==> config.mk <==
export PLATFORM = ihp-sg13g2
export DESIGN_NAME = bp_update_queue_flat
export DESIGN_NICKNAME = d
export VERILOG_FILES = /design/src/rtl/bp_update_queue_if.sv /design/src/rtl/bp_update_queue.sv /design/src/flat_wrapper.sv
export SDC_FILE = /design/constraint.sdc
export NUM_CORES = 1
export LEC_CHECK = 0
export BUFFER_PORTS_ARGS = -buffer_cell sg13g2_buf_4
export CAP_MARGIN = 20
export CORE_MARGIN = 17
export CORE_UTILIZATION = 57
export DETAILED_ROUTE_END_ITERATION = 8
export HOLD_SLACK_MARGIN = 0.1
export PLACE_DENSITY_LB_ADDON = 0.08
export SETUP_SLACK_MARGIN = 0.05
export SYNTH_ARGS = -nofsm -noshare
export SYNTH_HDL_FRONTEND = slang
export SYNTH_SLANG_ARGS = --single-unit
==> constraint.sdc <==
create_clock -name clk -period 1.75 [get_ports clk]
set_input_delay 0.0875 -clock clk [delete_from_list [all_inputs] [get_ports clk]]
set_output_delay 0.0875 -clock clk [all_outputs]
set_load 0.01 [all_outputs]
==> src/rtl/bp_update_queue_if.sv <==
// Update-side bus of the branch predictor update queue: execute updates in, counter RAM port out.
interface bp_update_queue_if #(
  parameter int unsigned INDEX_WIDTH = 9,
  parameter int unsigned BANK_WIDTH  = 2
);
  logic                   upd_valid;
  logic [63:0]            upd_pc;
  logic                   upd_taken;
  logic                   ram_req;
  logic                   ram_gnt;
  logic                   ram_we;
  logic [BANK_WIDTH-1:0]  ram_bank;
  logic [INDEX_WIDTH-1:0] ram_addr;
  logic [1:0]             ram_wdata;
  logic [1:0]             ram_rdata;
  logic                   busy;
  logic [15:0]            drop_cnt;

  // Queue side
  modport master (
    input  upd_valid, upd_pc, upd_taken, ram_gnt, ram_rdata,
    output ram_req, ram_we, ram_bank, ram_addr, ram_wdata, busy, drop_cnt
  );

  // Execute / RAM-arbiter side
  modport slave (
    output upd_valid, upd_pc, upd_taken, ram_gnt, ram_rdata,
    input  ram_req, ram_we, ram_bank, ram_addr, ram_wdata, busy, drop_cnt
  );
endinterface

==> src/rtl/bp_update_queue.sv <==
// Buffers resolved-branch updates and retires each as a read-modify-write of a 2-bit counter.
// Define BP_UPD_BYPASS_EN to forward the last written counter and skip the read for a matching head.
module bp_update_queue #(
  parameter int unsigned DEPTH        = 8,
  parameter int unsigned INDEX_WIDTH  = 9,
  parameter int unsigned BANK_WIDTH   = 2,
  parameter int unsigned READ_LATENCY = 1
) (
  input  logic              clk,
  input  logic              reset,
  bp_update_queue_if.master bus
);
  localparam int unsigned PTR_W   = $clog2(DEPTH);
  localparam int unsigned IDX_LSB = BANK_WIDTH + 2;
  localparam int unsigned IDX_MSB = INDEX_WIDTH + BANK_WIDTH + 1;

  typedef struct packed {
    logic [BANK_WIDTH-1:0]  bank;
    logic [INDEX_WIDTH-1:0] idx;
    logic                   taken;
  } entry_t;

  typedef enum logic [1:0] {IDLE, RD, WAIT, WR} state_t;

  state_t                 state_q, state_d;
  entry_t                 fifo_q [DEPTH];
  entry_t                 cur_q, cur_d, head, in_entry;
  logic [PTR_W:0]         wr_ptr_q, rd_ptr_q, wr_ptr_d, rd_ptr_d;
  logic [1:0]             wcnt_q, wcnt_d;
  logic                   empty, full, push, pop;
  logic                   ram_req_q, ram_req_d, ram_we_q, ram_we_d;
  logic [BANK_WIDTH-1:0]  ram_bank_q, ram_bank_d;
  logic [INDEX_WIDTH-1:0] ram_addr_q, ram_addr_d;
  logic [1:0]             ram_wdata_q, ram_wdata_d;
  logic                   busy_q, busy_d;
  logic [15:0]            drop_cnt_q;
  logic                   unused_pc;
`ifdef BP_UPD_BYPASS_EN
  logic                   fwd_valid_q, fwd_valid_d;
  logic [BANK_WIDTH-1:0]  fwd_bank_q, fwd_bank_d;
  logic [INDEX_WIDTH-1:0] fwd_addr_q, fwd_addr_d;
  logic [1:0]             fwd_val_q, fwd_val_d;
`endif

  function automatic logic [1:0] ctr_next(input logic [1:0] c, input logic taken);
    if (taken) return (c == 2'd3) ? 2'd3 : c + 2'd1;
    return (c == 2'd0) ? 2'd0 : c - 2'd1;
  endfunction

  // Extra pointer bit distinguishes full from empty
  assign empty    = (wr_ptr_q == rd_ptr_q);
  assign full     = (wr_ptr_q[PTR_W] != rd_ptr_q[PTR_W]) &&
                    (wr_ptr_q[PTR_W-1:0] == rd_ptr_q[PTR_W-1:0]);
  assign push     = bus.upd_valid && !full;
  assign head     = fifo_q[rd_ptr_q[PTR_W-1:0]];
  assign in_entry = '{bank:  bus.upd_pc[BANK_WIDTH+1:2],
                      idx:   bus.upd_pc[IDX_MSB:IDX_LSB],
                      taken: bus.upd_taken};
  assign wr_ptr_d = wr_ptr_q + (PTR_W+1)'(push);
  assign rd_ptr_d = rd_ptr_q + (PTR_W+1)'(pop);
  assign unused_pc = ^{bus.upd_pc[63:IDX_MSB+1], bus.upd_pc[1:0]};

  always_ff @(posedge clk) begin
    if (push) fifo_q[wr_ptr_q[PTR_W-1:0]] <= in_entry;
  end

  // RMW sequencer; RAM-port outputs are registered from the next state
  always_comb begin
    state_d     = state_q;
    cur_d       = cur_q;
    wcnt_d      = wcnt_q;
    pop         = 1'b0;
    ram_req_d   = 1'b0;
    ram_we_d    = 1'b0;
    ram_bank_d  = ram_bank_q;
    ram_addr_d  = ram_addr_q;
    ram_wdata_d = ram_wdata_q;
`ifdef BP_UPD_BYPASS_EN
    fwd_valid_d = fwd_valid_q;
    fwd_bank_d  = fwd_bank_q;
    fwd_addr_d  = fwd_addr_q;
    fwd_val_d   = fwd_val_q;
`endif
    case (state_q)
      IDLE: begin
        if (!empty) begin
          cur_d      = head;
          ram_bank_d = head.bank;
          ram_addr_d = head.idx;
          state_d    = RD;
          ram_req_d  = 1'b1;
`ifdef BP_UPD_BYPASS_EN
          if (fwd_valid_q && fwd_bank_q == head.bank && fwd_addr_q == head.idx) begin
            state_d     = WR;
            ram_we_d    = 1'b1;
            ram_wdata_d = ctr_next(fwd_val_q, head.taken);
          end else begin
            fwd_valid_d = 1'b0;
          end
`endif
        end
      end
      RD: begin
        ram_req_d = 1'b1;
        if (bus.ram_gnt) begin
          state_d   = WAIT;
          wcnt_d    = 2'(READ_LATENCY);
          ram_req_d = 1'b0;
        end
      end
      WAIT: begin
        wcnt_d = wcnt_q - 2'd1;
        if (wcnt_q == 2'd1) begin
          state_d     = WR;
          ram_req_d   = 1'b1;
          ram_we_d    = 1'b1;
          ram_wdata_d = ctr_next(bus.ram_rdata, cur_q.taken);
        end
      end
      WR: begin
        ram_req_d = 1'b1;
        ram_we_d  = 1'b1;
        if (bus.ram_gnt) begin
          pop       = 1'b1;
          state_d   = IDLE;
          ram_req_d = 1'b0;
          ram_we_d  = 1'b0;
`ifdef BP_UPD_BYPASS_EN
          fwd_valid_d = 1'b1;
          fwd_bank_d  = cur_q.bank;
          fwd_addr_d  = cur_q.idx;
          fwd_val_d   = ram_wdata_q;
`endif
        end
      end
      default: state_d = IDLE;
    endcase
    busy_d = (state_d != IDLE) || (wr_ptr_d != rd_ptr_d);
  end

  always_ff @(posedge clk or negedge reset) begin
    if (!reset) begin
      state_q     <= IDLE;
      cur_q       <= '0;
      wcnt_q      <= '0;
      wr_ptr_q    <= '0;
      rd_ptr_q    <= '0;
      ram_req_q   <= 1'b0;
      ram_we_q    <= 1'b0;
      ram_bank_q  <= '0;
      ram_addr_q  <= '0;
      ram_wdata_q <= '0;
      busy_q      <= 1'b0;
      drop_cnt_q  <= '0;
`ifdef BP_UPD_BYPASS_EN
      fwd_valid_q <= 1'b0;
      fwd_bank_q  <= '0;
      fwd_addr_q  <= '0;
      fwd_val_q   <= '0;
`endif
    end else begin
      state_q     <= state_d;
      cur_q       <= cur_d;
      wcnt_q      <= wcnt_d;
      wr_ptr_q    <= wr_ptr_d;
      rd_ptr_q    <= rd_ptr_d;
      ram_req_q   <= ram_req_d;
      ram_we_q    <= ram_we_d;
      ram_bank_q  <= ram_bank_d;
      ram_addr_q  <= ram_addr_d;
      ram_wdata_q <= ram_wdata_d;
      busy_q      <= busy_d;
      if (bus.upd_valid && full && drop_cnt_q != 16'hFFFF) drop_cnt_q <= drop_cnt_q + 16'd1;
`ifdef BP_UPD_BYPASS_EN
      fwd_valid_q <= fwd_valid_d;
      fwd_bank_q  <= fwd_bank_d;
      fwd_addr_q  <= fwd_addr_d;
      fwd_val_q   <= fwd_val_d;
`endif
    end
  end

  assign bus.ram_req   = ram_req_q;
  assign bus.ram_we    = ram_we_q;
  assign bus.ram_bank  = ram_bank_q;
  assign bus.ram_addr  = ram_addr_q;
  assign bus.ram_wdata = ram_wdata_q;
  assign bus.busy      = busy_q;
  assign bus.drop_cnt  = drop_cnt_q;
endmodule

==> src/flat_wrapper.sv <==
// flat-port wrapper written by rule: the top's interface ports become plain ports
module bp_update_queue_flat 
#(
  parameter int unsigned DEPTH        = 8,
  parameter int unsigned INDEX_WIDTH  = 9,
  parameter int unsigned BANK_WIDTH   = 2,
  parameter int unsigned READ_LATENCY = 1
)
  (clk, reset, bus_upd_valid, bus_upd_pc, bus_upd_taken, bus_ram_gnt, bus_ram_rdata, bus_ram_req, bus_ram_we, bus_ram_bank, bus_ram_addr, bus_ram_wdata, bus_busy, bus_drop_cnt);
  bp_update_queue_if #(.INDEX_WIDTH(INDEX_WIDTH), .BANK_WIDTH(BANK_WIDTH)) bus_i ();
  input  logic clk;
  input  logic reset;
  input wire logic [$bits(bus_i.upd_valid)-1:0] bus_upd_valid;
  input wire logic [$bits(bus_i.upd_pc)-1:0] bus_upd_pc;
  input wire logic [$bits(bus_i.upd_taken)-1:0] bus_upd_taken;
  input wire logic [$bits(bus_i.ram_gnt)-1:0] bus_ram_gnt;
  input wire logic [$bits(bus_i.ram_rdata)-1:0] bus_ram_rdata;
  output wire logic [$bits(bus_i.ram_req)-1:0] bus_ram_req;
  output wire logic [$bits(bus_i.ram_we)-1:0] bus_ram_we;
  output wire logic [$bits(bus_i.ram_bank)-1:0] bus_ram_bank;
  output wire logic [$bits(bus_i.ram_addr)-1:0] bus_ram_addr;
  output wire logic [$bits(bus_i.ram_wdata)-1:0] bus_ram_wdata;
  output wire logic [$bits(bus_i.busy)-1:0] bus_busy;
  output wire logic [$bits(bus_i.drop_cnt)-1:0] bus_drop_cnt;
  assign bus_i.upd_valid = bus_upd_valid;
  assign bus_i.upd_pc = bus_upd_pc;
  assign bus_i.upd_taken = bus_upd_taken;
  assign bus_i.ram_gnt = bus_ram_gnt;
  assign bus_i.ram_rdata = bus_ram_rdata;
  assign bus_ram_req = bus_i.ram_req;
  assign bus_ram_we = bus_i.ram_we;
  assign bus_ram_bank = bus_i.ram_bank;
  assign bus_ram_addr = bus_i.ram_addr;
  assign bus_ram_wdata = bus_i.ram_wdata;
  assign bus_busy = bus_i.busy;
  assign bus_drop_cnt = bus_i.drop_cnt;
  bp_update_queue #(.DEPTH(DEPTH), .INDEX_WIDTH(INDEX_WIDTH), .BANK_WIDTH(BANK_WIDTH), .READ_LATENCY(READ_LATENCY)) u_core (.clk(clk), .reset(reset), .bus(bus_i));
endmodule
* Yosys cells after proc, flatten, opt, wreduce, memory -nomap -nowiden *
Memories as Yosys holds them, arrays and structs flattened. A register that Yosys moved wholly into a read port is not among the register bits.
Index checks and enable logic that the tools add are counted.

word-level totals
  register bits = 33
  memory bits (writable) = 96
  bits of input ports = 71
  output and inout port bits = 32
  word-level logic and storage cells = 66
  memories kept = 1

memories
  name           words  width  read ports  clocked after Yosys merged registers in  write ports  RTL line               text
  u_core.fifo_q  8      12     1           1                                        1            bp_update_queue.sv:26  entry_t fifo_q [DEPTH];

operators by class
  add/subtract/negate cells = 6
  equal/unequal tests = 11
  multiplexer cells = 23
  bitwise gates (word level) = 1
  reductions and logical operators = 15

operators by type and width
  operator                 count
  $mux W2                  9
  $add A16 B1 Y16 const B  1
  $ne A16 B16 Y1 const B   1
  $mux W1                  10
  $add A4 B1 Y4            2
  $pmux W2 S4              1
  $eq A2 B2 Y1 const B     3
  $reduce_and A2 Y1        3
  $eq A2 B1 Y1 const B     2
  $eq A4 B4 Y1             1
  $logic_and A1 B1 Y1      4
  $logic_not A2 Y1         2
  $ne A4 B4 Y1             1
  $pmux W2 S2              1
  $reduce_bool A2 Y1       2
  $sub A2 B1 Y2 const B    2
  $eq A3 B3 Y1             1
  $pmux W1 S3              1
  $add A2 B1 Y2 const B    1
  $logic_not A1 Y1         2
  $ne A2 B2 Y1 const B     1
  $pmux W1 S2              1
  $reduce_or A2 Y1         1
  $logic_or A1 B1 Y1       1
  2 further kinds          2

* Depth between registers and ports, before layout *
Gate-level depths: netlist of run 1.

  depth in word-level cells = 7
  depth in mapped cells = 8
  mapped depth without buffers = 6

* Worst setup path before layout of run 1 *
No wires, ideal clock.

  path kind = reg-to-reg
  start point = register u_core.rd_ptr_q[2]
  end point = memory u_core.fifo_q[3][0] (netlist bit)
  library setup time = 0.122 ns
  data arrival time = 1.235 ns
  required time = 1.628 ns
  path slack = 0.393 ns
  stages on the path, launching flop included = 8
  path buffers = 3
  clock period less this slack = 1.357 ns
  cells stage by stage = dfrbpq_1 buf_8 xor2_1 nor4_2 or3_1 buf_1 buf_2 mux2_1

between the ends
  word-level cells in the longest chain between the ends = 6

ends and longest elaborated chain
  what                           RTL line                text
  from (decl)                    bp_update_queue.sv:28   logic [PTR_W:0] wr_ptr_q, rd_ptr_q, wr_ptr_d, rd_ptr_d;
  from (signal assigned)         bp_update_queue.sv:166  rd_ptr_q <= rd_ptr_d;
  $eq A3 B3 Y1                   bp_update_queue.sv:53   (wr_ptr_q[PTR_W-1:0] == rd_ptr_q[PTR_W-1:0]);
  $logic_and A1 B1 Y1            bp_update_queue.sv:52   assign full = (wr_ptr_q[PTR_W] != rd_ptr_q[PTR_W]) &&
  $logic_not A1 Y1               bp_update_queue.sv:54   assign push = bus.upd_valid && !full;
  $logic_and A1 B1 Y1            bp_update_queue.sv:54
  $mux W1                        bp_update_queue.sv:64   if (push) fifo_q[wr_ptr_q[PTR_W-1:0]] <= in_entry;
  $mux W1 (not written as such)  bp_update_queue.sv:64
  to (decl)                      bp_update_queue.sv:26

Every way passes these cells.

* Final worst setup path of run 1 *
  start point = register u_core.wr_ptr_q[1]
  end point = memory u_core.fifo_q[0][8] (netlist bit)

between the ends
  word-level cells in the longest chain between the ends = 6

ends and longest elaborated chain
  what                           RTL line                text
  from (decl)                    bp_update_queue.sv:28
  from (signal assigned)         bp_update_queue.sv:165  wr_ptr_q <= wr_ptr_d;
  $eq A3 B3 Y1                   bp_update_queue.sv:53
  $logic_and A1 B1 Y1            bp_update_queue.sv:52
  $logic_not A1 Y1               bp_update_queue.sv:54
  $logic_and A1 B1 Y1            bp_update_queue.sv:54
  $mux W1                        bp_update_queue.sv:64
  $mux W1 (not written as such)  bp_update_queue.sv:64

Parallel ways exist; a longest one is shown, timed or not.

==> metrics.txt, run 1 <==
initial antenna violation count 0; Seq/Total Area, Yosys 59.0%; Final Hold Viols 0; largest net degree at the start of global routing 17; Setup-failing EPs final 0; Post-DP HPWL 13600 um; Yosys top cell area share 59.0%; drt pass-1 iters 4; Synth Flop Type dfrbpq_1; minimum clock period 1.57 ns; fraction of layout cells with a size suffix above 1 15.7%; Sink Count 140; Seq cells post-synth 140; chip width 177 um; violated checks max-fanout violations; max-fanout violation count 1; GRT Total Usage 8.62%; Final GP Congestion 0.463; port bufs 49; Avg Synthesized Cell Area about 25 sq um; total of max-cap violations 0; CTS tree built; Area contributors post-synth dfrbpq_1 (59%), mux2_1 (16%), mux4_1 (7.9%), xnor2_1 (2.5%), buf_1 (1.8%); Synth top cells by count dfrbpq_1 (140), mux2_1 (101), buf_1 (29), nand2_1 (25), mux4_1 (24); peak fanout along the critical path 8; Max Fclk 637 MHz; # IOs 103; initial drt markers 167; Layout Skew 0.0119 ns; height of the die 177 um; hold slack final roughly 0.28 ns; vias in the first global route 4567; Root Driver buf_8; Startpoint Class flip-flop; crit path kind reg2reg; Residual DRC 0; post-route ant nets 0; starting density of the core 58.3%; Area after DPL 13100 sq um; remaining global-route overflow 0; CP arrival between 1.5 and 2 ns; status finished, violations left; sum of negative setup slack 0 ns; Diodes inserted 0; VDD IR max 8.09 mV; via density per instance a little under 6; Critical Path End Type flip-flop; Cells after Synth 474; unrepaired setup endpoints after global routing true; H-tree level count 5; final wirelength between 15000 and 20000 um; number of buffers created by CTS 49; TAP cells 0; reg2reg path depth 6; Power Dens Cells 947 nW/um^2; worst hold stages 2; actual slew at the worst max-slew pin 0.333 ns; most numerous cell in the Yosys netlist dfrbpq_1; row count 37; largest area contributor in the netlist dfrbpq_1; fill count 776; max-slew headroom at the worst pin 86.7%; die area 31300 sq um; Clk pin slew, worst setup/hold paths 0.03 ns; via count a little over 4000; Hold WC Path Type reg2reg; Required @ worst endpoint 1.99 ns; Slew Viols, Final 0; DR WL/cell 27.3 um; clock buffer depth 3; period utilization 89.7%; post-route cell area about 15000 sq um; Post-Syn Area between 10000 and 15000 sq um; leakage power 443 nW; final net count 767; Yosys warning count 1; Clk Latency, worst-skew pair 0.37 ns; first-pass GRT wire length 30900 um; library cells used by synthesis 32; P&R area growth vs syn 28.5%; total core area approximately 20000 sq um
[layout make-up]
type                       instances  area [sq um]  share of cell area (%)
clock buffer                      49          1500                    10.1
clock inverter                    12          65.3                   0.437
inverter                           6          32.7                   0.219
multi-input combinational        287          4390                    29.4
sequential                       140          6860                    45.9
tie                               96           697                    4.66
timing repair buffer             116          1390                    9.32
[worst paths after layout]
kind / startpoint / to / slack (ns)
max in group asynchronous: reset / u_core.rd_ptr_q[0] / 0.91
min in group asynchronous: reset / u_core.bus.drop_cnt[2] / 0.30
hold / removal: u_core.bus.ram_bank[0] / u_core.bus.ram_bank[0] / 0.28
hold reg to reg: u_core.bus.ram_bank[0] / u_core.bus.ram_bank[0] / 0.28
setup reg to reg: u_core.wr_ptr_q[1] / u_core.fifo_q[0][8] / 0.18
setup / recovery: u_core.wr_ptr_q[1] / u_core.fifo_q[0][8] / 0.18
[report_power, final]
part           internal (mW)  switching [mW]  total (mW)
combinational           2.06            1.39        3.44
sequential              6.29           0.530        6.82
clock                   2.73            1.16        3.89
[flip-flops by register name, indices dropped and copies added, names as in the netlist]
name	flops
u_core.bus.ram_we	1
u_core.rd_ptr_q	4
u_core.wr_ptr_q	4
u_core.bus.drop_cnt	16
u_core.cur_q	1
u_core.bus.ram_bank	2
u_core.wcnt_q	2
u_core.fifo_q	96
u_core.bus.ram_wdata	2
u_core.bus.busy	1
u_core.bus.ram_addr	9
u_core.state_q	2
[through the flow]
step | power [mW] | cells | setup slack (ns) | utilization (%)
2_1_floorplan | 9.32 | 569 | 0.393 | -
3_3_place_gp | 10.1 | 626 | 0.219 | 65.5
3_5_place_dp | 10.2 | 626 | 0.159 | 65.5
4_1_cts | 14.2 | 705 | 0.122 | 74.9
5_1_grt | 14.8 | 706 | 0.0394 | 74.9
6_report | 14.2 | 706 | 0.181 | 74.9
[logic make-up after synthesis]
logic type                Yosys count  synth area share (%)
AOI/OAI and AO/OA                  43                  3.49
buffers and inverters              46                  3.21
and+or+nand+nor                    92                  7.28
DFF                               140                  59.0
other                               1                0.0624
xor gates and xnor gates           27                  3.37
muxes                             125                  23.6
[routing by layer]
metal | global-route usage, % | wire length, um
Metal2 | 21.5 | 10700
Metal3 | 13.8 | 8450
Metal4 | 0 | 116
Metal5 | 0 | 0
[timing repair]
action	4_1_cts	5_1_grt
endpoints found under the hold margin	128	0
setup endpoints to repair	0	12
setup buffers	0	1
resized for setup	0	1
hold buffers	18	0
[critical path: stages (launching register included)]
cell	delay (ns)
dfrbpq_1	0.25
xor2_1	0.21
nor4_2	0.09
buf_2	0.13
nor4_1	0.19
buf_1	0.32
mux2_1	0.23
[layout by cell type, fill, tap and decap left out, drive strengths merged, types with 2 or more instances in the layout]
master and count:
a21oi 24, and3 3, and4 4, buf 147
dfrbpq 140, dlygate4sd3 18, inv 18, mux2 101
mux4 24, nand2 25, nand2b 5, nand3 10
nand4 6, nor2 11, nor2b 16, nor3 4
nor4 4, o21ai 16, or3 2, tiehi 96
xnor2 20, xor2 7
No activity file was read; power rests on OpenSTA's default activity.
==> run 2, diff against run 1 <==
--- a/config.mk
+++ b/config.mk
@@ -5,6 +5,7 @@
 export SDC_FILE = /design/constraint.sdc
 export NUM_CORES = 1
 export LEC_CHECK = 0
+export ABC_AREA = 1
 export BUFFER_PORTS_ARGS = -buffer_cell sg13g2_buf_4
 export CAP_MARGIN = 20
 export CORE_MARGIN = 17
==> run 2 against run 1 <==
The flow still finishes with violations (max-fanout violations). Wire length up 17%. Count of clock-buffer cells in the layout unchanged. Area after synthesis up 4.1%. Final area up 5.1%. Worst setup slack better by 0.0088 ns. Global-route usage up 0.89 points. Die area up 3.3%. Synthesized cell count up 59%. Worst hold slack better by 0.0063 ns. Via count up 38%. Register-to-register slack about the same. Sequential power down 3.8%. Highest routed layer unchanged.
==> metrics.txt, run 2 <==
library cells used by synthesis 25 (-22%); P&R area growth vs syn 29.6%; Avg Synthesized Cell Area 16.0 sq um (-35%); # IOs 103 (unchanged); row count 38 (+2.7%); total core area 20900 sq um (+4.8%); Clk pin slew, worst setup/hold paths 0.03 ns (about the same); clock buffer depth 3 (unchanged); clock share of power 28.2% (+0.7 points); CTS tree built; unrepaired setup endpoints after global routing true; Critical path buffers and inverters 2 (unchanged); minimum clock period 1.56 ns (-0.00878 ns); slowest cell on the critical path dfrbpq_1; violated checks max-fanout violations; max-fanout violation count 1 (unchanged); starting density of the core 58.0% (-0.35 points); Residual DRC 0 (unchanged); initial drt markers 334 (+100%); leakage power 445 nW (+0.40%); via count 5659 (+38%); Util after Layout 75.2% (+0.22 points); TAP cells 0 (unchanged); Final GP Congestion 0.461 (-0.45%); Power Dens Cells 878 nW/um^2 (-7.2%); Multi-input gate area 4560 sq um (+3.8%); Post-DP HPWL 16100 um (+19%); port bufs 49 (unchanged); first-pass GRT wire length 35800 um (+16%); most frequent cells in the layout o21ai_1 (138), dfrbpq_1 (138), nand2_1 (128), tiehi (96), buf_1 (77); remaining global-route overflow 0 (unchanged); Setup-failing EPs final 0 (unchanged); drt pass-1 iters 4 (unchanged); Slew Viols, Final 0 (unchanged); final net count 1080 (+41%); total of max-cap violations 0 (unchanged); Cells after Synth 756 (+59%); max-slew headroom at the worst pin 87.3% (+0.62 points); Seq cells post-synth 140 (unchanged); mux contribution to synthesized area 0.300% (-23 points); Simple-Gate Fraction of Synth Area 20.2% (+13 points); largest family of logic cells by synthesized area simple AND/OR/NAND/NOR gates; sequential cell area 6860 sq um (about the same); Yosys warning count 1 (unchanged); chip width 180 um (+1.7%); Psw 3.58 mW (+16%); part of the power in combinational logic 24.3% (about the same); Synth Flop Type dfrbpq_1; fill count 901 (+16%); post-route ant nets 0 (unchanged); max FFs per register 96 (unchanged); Seq/Total Area, Yosys 56.6% (-2.3 points); vias in the first global route 5707 (+25%); cell chain of the critical path xnor2_1 -> nand2_1 -> nor2_1 -> nand2_1 -> nand2_1 -> nor2_2 -> nand3_1 -> buf_2 -> buf_1 -> o21ai_1; status finished, violations left; DR WL/cell 22.1 um (-19%); number of buffers created by CTS 49 (unchanged); Startpoint Class flip-flop; internal cell power 10.2 mW (-7.8%); most numerous cell in the Yosys netlist dfrbpq_1; GRT Total Usage 9.52% (+0.89 points); Crit path largest cell delay 0.22 ns (-0.10 ns); height of the die 180 um (+1.7%); most frequent CP cell nand2_1; Layout Skew 0.00725 ns (-0.00465 ns); initial antenna violation count 0 (unchanged); actual slew at the worst max-slew pin 0.317 ns (-0.0157 ns); VDD IR max 18.1 mV (+120%); Required @ worst endpoint 1.98 ns (about the same); fraction of layout cells with a size suffix above 1 13.4% (-2.3 points); die area 32300 sq um (+3.3%); Compound-Gate Fraction of Synth Area 14.5% (+11 points); Max Fclk 641 MHz (+0.56%); cell family with most CP delay simple AND/OR/NAND/NOR gates; Post-Syn Area 12100 sq um (+4.1%); XOR/XNOR share of the synthesized area 2.64% (-0.73 points); sw frac 26.0% (+4.2 points); Clk Latency, worst-skew pair 0.37 ns (about the same); sum of negative setup slack 0 ns (unchanged); Root Driver buf_8; Diodes inserted 0 (unchanged); Synth top cells by count dfrbpq_1 (140), o21ai_1 (138), nand2_1 (128), inv_1 (57), a21oi_1 (56); Critical Path End Type flip-flop; Yosys top cell area share 56.6% (-2.3 points); H-tree level count 5 (unchanged); peak fanout along the critical path 8 (unchanged); via density per instance 5.55 (-4.5%); crit path kind reg2reg; Hold WC Path Type reg2reg; largest area contributor in the netlist dfrbpq_1; period utilization 89.2% (-0.50 points); final wirelength 22500 um (+17%); Sink Count 140 (unchanged); CP arrival 1.79 ns (-0.02 ns); Final Hold Viols 0 (unchanged); largest net degree at the start of global routing 17 (unchanged); Flop pwr share 47.5% (-0.7 points); hold slack final 0.288 ns (+0.00630 ns); Area contributors post-synth dfrbpq_1 (57%), o21ai_1 (10%), nand2_1 (7.7%), a21oi_1 (4.2%), nand2b_1 (3.7%)
-- run 2: cell count changes in the layout (fill, tap and decap cells not counted), moves of 33 or more --
| cell | previous run | this run |
|---|---|---|
| o21ai_1 | 16 | 138 |
| mux2_1 | 101 | 2 |
| buf_1 | 39 | 77 |
| nand3_1 | 10 | 46 |
| nand2b_1 | 5 | 49 |
| nand2_1 | 25 | 128 |
| inv_1 | 18 | 69 |
| a21oi_1 | 23 | 56 |
-- run 2: final cells by class --
| class | count | share of cell area, % |
|---|---|---|
| flip-flops and latches | 140 | 43.7 |
| multi-input cells | 510 | 29.0 |
| repair buffers | 155 | 10.8 |
| clock buffers | 49 | 9.58 |
| tie cells | 96 | 4.44 |
| inverters | 57 | 1.98 |
| clock inverters | 12 | 0.416 |
-- run 2: layer usage --
| layer | vias up | global-route usage (%) | wire length [um] |
|---|---|---|---|
| Metal5 | - | 0 | 0 |
| Metal4 | 0 | 0.0421 | 697 |
| Metal3 | 140 | 14.6 | 9710 |
| Metal2 | 2521 | 24.5 | 12100 |
| Metal1 | 2998 | - | - |
-- run 2: power by group through the flow --
stage / Clock (mW) / Combinational, mW / Sequential [mW]
2_1_floorplan: 0 / 2.22 / 6.47
3_3_place_gp: 0 / 3.14 / 6.55
3_5_place_dp: 0 / 3.25 / 6.58
4_1_cts: 3.92 / 3.33 / 6.56
5_1_grt: 4.08 / 3.75 / 6.65
6_report: 3.89 / 3.35 / 6.56
-- run 2: path summary, 6_finish.rpt --
| path | depth (start not counted) | startpoint | slack [ns] | end |
|---|---|---|---|---|
| max in group asynchronous | 4 | reset | 0.93 | u_core.bus.drop_cnt[10] |
| min in group asynchronous | 2 | reset | 0.30 | u_core.wcnt_q[1] |
| setup reg to reg | 10 | u_core.wr_ptr_q[2] | 0.19 | u_core.fifo_q[7][7] |
| hold reg to reg | 2 | u_core.fifo_q[1][9] | 0.29 | u_core.fifo_q[1][9] |
| hold / removal | 2 | u_core.fifo_q[1][9] | 0.29 | u_core.fifo_q[1][9] |
| setup / recovery | 10 | u_core.wr_ptr_q[2] | 0.19 | u_core.fifo_q[7][7] |
-- run 2: worst min-delay path: stages (launching register included) --
cell      delay [ns]
dfrbpq_1        0.17
nand2_1         0.04
o21ai_1         0.04
-- run 2: stage by stage --
| stage | power, mW | cells | setup WS (ns) | cell area (sq um) |
|---|---|---|---|---|
| floorplan | 8.68 | 851 | 0.0529 | 12800 |
| global placement | 9.69 | 935 | 0.170 | 13800 |
| detailed placement | 9.84 | 935 | 0.0904 | 13800 |
| CTS | 13.8 | 1014 | 0.0884 | 15700 |
| global route | 14.5 | 1019 | 0.0175 | 15700 |
| finish | 13.8 | 1019 | 0.189 | 15700 |
-- run 2: logic make-up (layout without fill, tap and decap cells) --
family	Yosys count	after routing
AOI/OAI and AO/OA	194	194
buffers and inverters	105	273
DFF	140	140
muxes	2	2
other	1	96
xor gates and xnor gates	22	22
and+or+nand+nor	292	292
-- run 2: repair_timing --
action                                  in CTS  in global routing
resized for setup                            0                  3
hold buffers                                18                  0
setup buffers                                0                  5
endpoints found under the setup margin       0                 48
hold endpoints to repair                   107                  0
==> run 3, diff against run 2 <==
--- a/config.mk
+++ b/config.mk
@@ -8,10 +8,9 @@
 export ABC_AREA = 1
 export BUFFER_PORTS_ARGS = -buffer_cell sg13g2_buf_4
 export CAP_MARGIN = 20
-export CORE_MARGIN = 17
+export CORE_MARGIN = 20
 export CORE_UTILIZATION = 57
 export DETAILED_ROUTE_END_ITERATION = 8
-export HOLD_SLACK_MARGIN = 0.1
 export PLACE_DENSITY_LB_ADDON = 0.08
 export SETUP_SLACK_MARGIN = 0.05
 export SYNTH_ARGS = -nofsm -noshare
==> constraint.sdc (replaced) <==
create_clock -name clk -period 1.45 [get_ports clk]
set_input_delay 0.0725 -clock clk [delete_from_list [all_inputs] [get_ports clk]]
set_output_delay 0.0725 -clock clk [all_outputs]
set_load 0.01 [all_outputs]
==> run 3 against run 2 <==
The run ends with max-fanout violations, negative setup slack unresolved. Clock power increased by 21%. Critical path depth rose by 2. Non-clock buffer count rose by 11. Die area up 6.8%. Sequential power increased by 21%. Flip-flop and latch count unchanged. Register-to-register slack worse by 0.25 ns. Worst hold slack worse by 0.26 ns. Clock skew grew 0.0081 ns. Combinational power rose by 29%. Worst setup slack worse by 0.25 ns. Critical endpoint is now u_core.bus.drop_cnt[8]. Largest cell class unchanged.
==> metrics.txt, run 3 (same netlist as run 2, synthesis figures left out) <==
Final Hold Viols 0 (unchanged); Max Fclk 661 MHz (+3.2%); # IOs 103 (unchanged); Residual DRC 0 (unchanged); initial drt markers 310 (-7.2%); Area after DPL 14000 sq um (+1.9%); final wirelength 23900 um (+6.1%); via density per instance 5.65 (+1.8%); DR WL/cell 23.2 um (+5.0%); VDD IR max 12.1 mV (-33%); most common cell after layout, fill and taps aside o21ai_1; first-pass GRT wire length 37500 um (+4.8%); number of buffers created by CTS 49 (unchanged); dpl cells 955 (+2.1%); sequential cell area 6870 sq um (about the same); final net count 1091 (+1.0%); most frequent cells in the layout o21ai_1 (138), dfrbpq_1 (136), nand2_1 (123), tiehi (96); max-slew headroom at the worst pin 89.5% (+2.2 points); vias in the first global route 5802 (+1.7%); minimum clock period 1.51 ns (-0.0481 ns); Hold WC Path Type in2reg; clock buffer depth 3 (unchanged); chip width 186 um (+3.3%); max-fanout violation count 1 (unchanged); CTS tree built; status finished, violations left; Setup-failing EPs final 15 (+15); non-filler cells in the finished layout 1030 (+1.1%); Layout Skew 0.0154 ns (+0.00810 ns); CP arrival 1.76 ns (-0.03 ns); via count 5824 (+2.9%); P&R area growth vs syn 31.6%; row count 37 (-2.6%); Power Dens Cells 1060 nW/um^2 (+21%); fill count 813 (-9.8%); Slew Viols, Final 0 (unchanged); leakage power 408 nW (-8.3%); starting density of the core 59.6% (+1.6 points); GRT Total Usage 9.41% (-0.11 points); Multi-input gate area 4600 sq um (+0.95%); Final WS setup -0.0624 ns (-0.252 ns); post-route cell area 15900 sq um (+1.5%); max FFs per register 96 (unchanged); drt pass-1 iters 4 (unchanged); Tot Pwr 16.9 mW (+23%); Util after Layout 78.4% (+3.2 points); crit path kind reg2reg; die area 34500 sq um (+6.8%); fraction of layout cells with a size suffix above 1 17.6% (+4.1 points); initial antenna violation count 0 (unchanged); Post-DP HPWL 17400 um (+8.0%); TAP cells 0 (unchanged); Startpoint Class flip-flop; Sink Count 140 (unchanged); remaining global-route overflow 0 (unchanged); Final GP Congestion 0.486 (+5.5%); peak fanout along the critical path 5 (-3); Required @ worst endpoint 1.70 ns (-0.28 ns); total of max-cap violations 0 (unchanged); unrepaired setup endpoints after global routing true; height of the die 186 um (+3.3%); actual slew at the worst max-slew pin 0.263 ns (-0.0543 ns); violated checks max-fanout violations, negative setup slack; largest net degree at the start of global routing 17 (unchanged); Root Driver buf_8; Clk Latency, worst-skew pair 0.37 ns (about the same); H-tree level count 5 (unchanged); port bufs 49 (unchanged); Diodes inserted 0 (unchanged); post-route ant nets 0 (unchanged); Clk pin slew, worst setup/hold paths 0.03 ns (about the same); Critical Path End Type flip-flop; period utilization 104% (+15 points); total core area 20300 sq um (-2.6%)
run 3: per-layer routing:
| layer | vias to the layer above | wire length (um) | GRT usage [%] |
|---|---|---|---|
| Metal5 | - | 0 | 0 |
| Metal1 | 3032 | - | - |
| Metal3 | 151 | 9960 | 13.9 |
| Metal4 | 0 | 824 | 0.223 |
| Metal2 | 2641 | 13100 | 24.8 |
run 3: where the power goes:
group          switching [mW]  internal (mW)
Clock                    1.41           3.29
Sequential              0.541           7.38
Combinational            2.50           1.81
Total                    4.45           12.5
run 3: worst max-delay path, cell delays in order, from the launching register on:
cell,delay [ns]
dfrbpq_1,0.18
inv_1,0.05
nor3_2,0.10
nand4_1,0.10
buf_2,0.11
nor3_2,0.08
nand4_1,0.17
nor3_2,0.13
nand3_1,0.16
buf_2,0.14
buf_8,0.08
nand3_1,0.05
nand2_2,0.05
run 3: cell type report:
type	instances	area share, %
sequential	140	43.1
clock inverter	12	0.410
clock buffer	49	9.43
tie	96	4.37
timing repair buffer	166	11.9
inverter	57	1.96
multi-input combinational	510	28.9
run 3: worst paths after layout:
path                                                to              startpoint  cells past startpoint  slack [ns]
worst min-delay path               u_core.fifo_q[1][1]           bus_upd_pc[4]                      3        0.03
min in group asynchronous            u_core.bus.ram_we                   reset                      2        0.26
worst min register to register     u_core.fifo_q[0][4]     u_core.fifo_q[0][4]                      2        0.28
worst max register to register  u_core.bus.drop_cnt[8]  u_core.bus.drop_cnt[3]                     12       -0.06
max in group asynchronous           u_core.rd_ptr_q[1]                   reset                      4        0.72
worst max-delay path            u_core.bus.drop_cnt[8]  u_core.bus.drop_cnt[3]                     12       -0.06
run 3: metrics by stage:
| step | setup WS (ns) | setup TNS [ns] | hold WS (ns) |
|---|---|---|---|
| floorplan | -0.222 | -2.78 | 0.170 |
| global placement | 0.0178 | 0 | 0.269 |
| CTS | -0.0585 | -0.652 | 0.00815 |
| detailed placement | -0.0390 | -0.371 | 0.269 |
| global route | -0.219 | -3.09 | 0.0132 |
| finish | -0.0624 | -0.623 | 0.0310 |
run 3: what timing repair did:
action | 4_1_cts | 5_1_grt
hold buffers | 6 | 1
setup buffers | 4 | 4
endpoints found under the setup margin | 32 | 109
endpoints found under the hold margin | 7 | 1
gates resized for setup | 7 | 31
pin swaps | 3 | 8
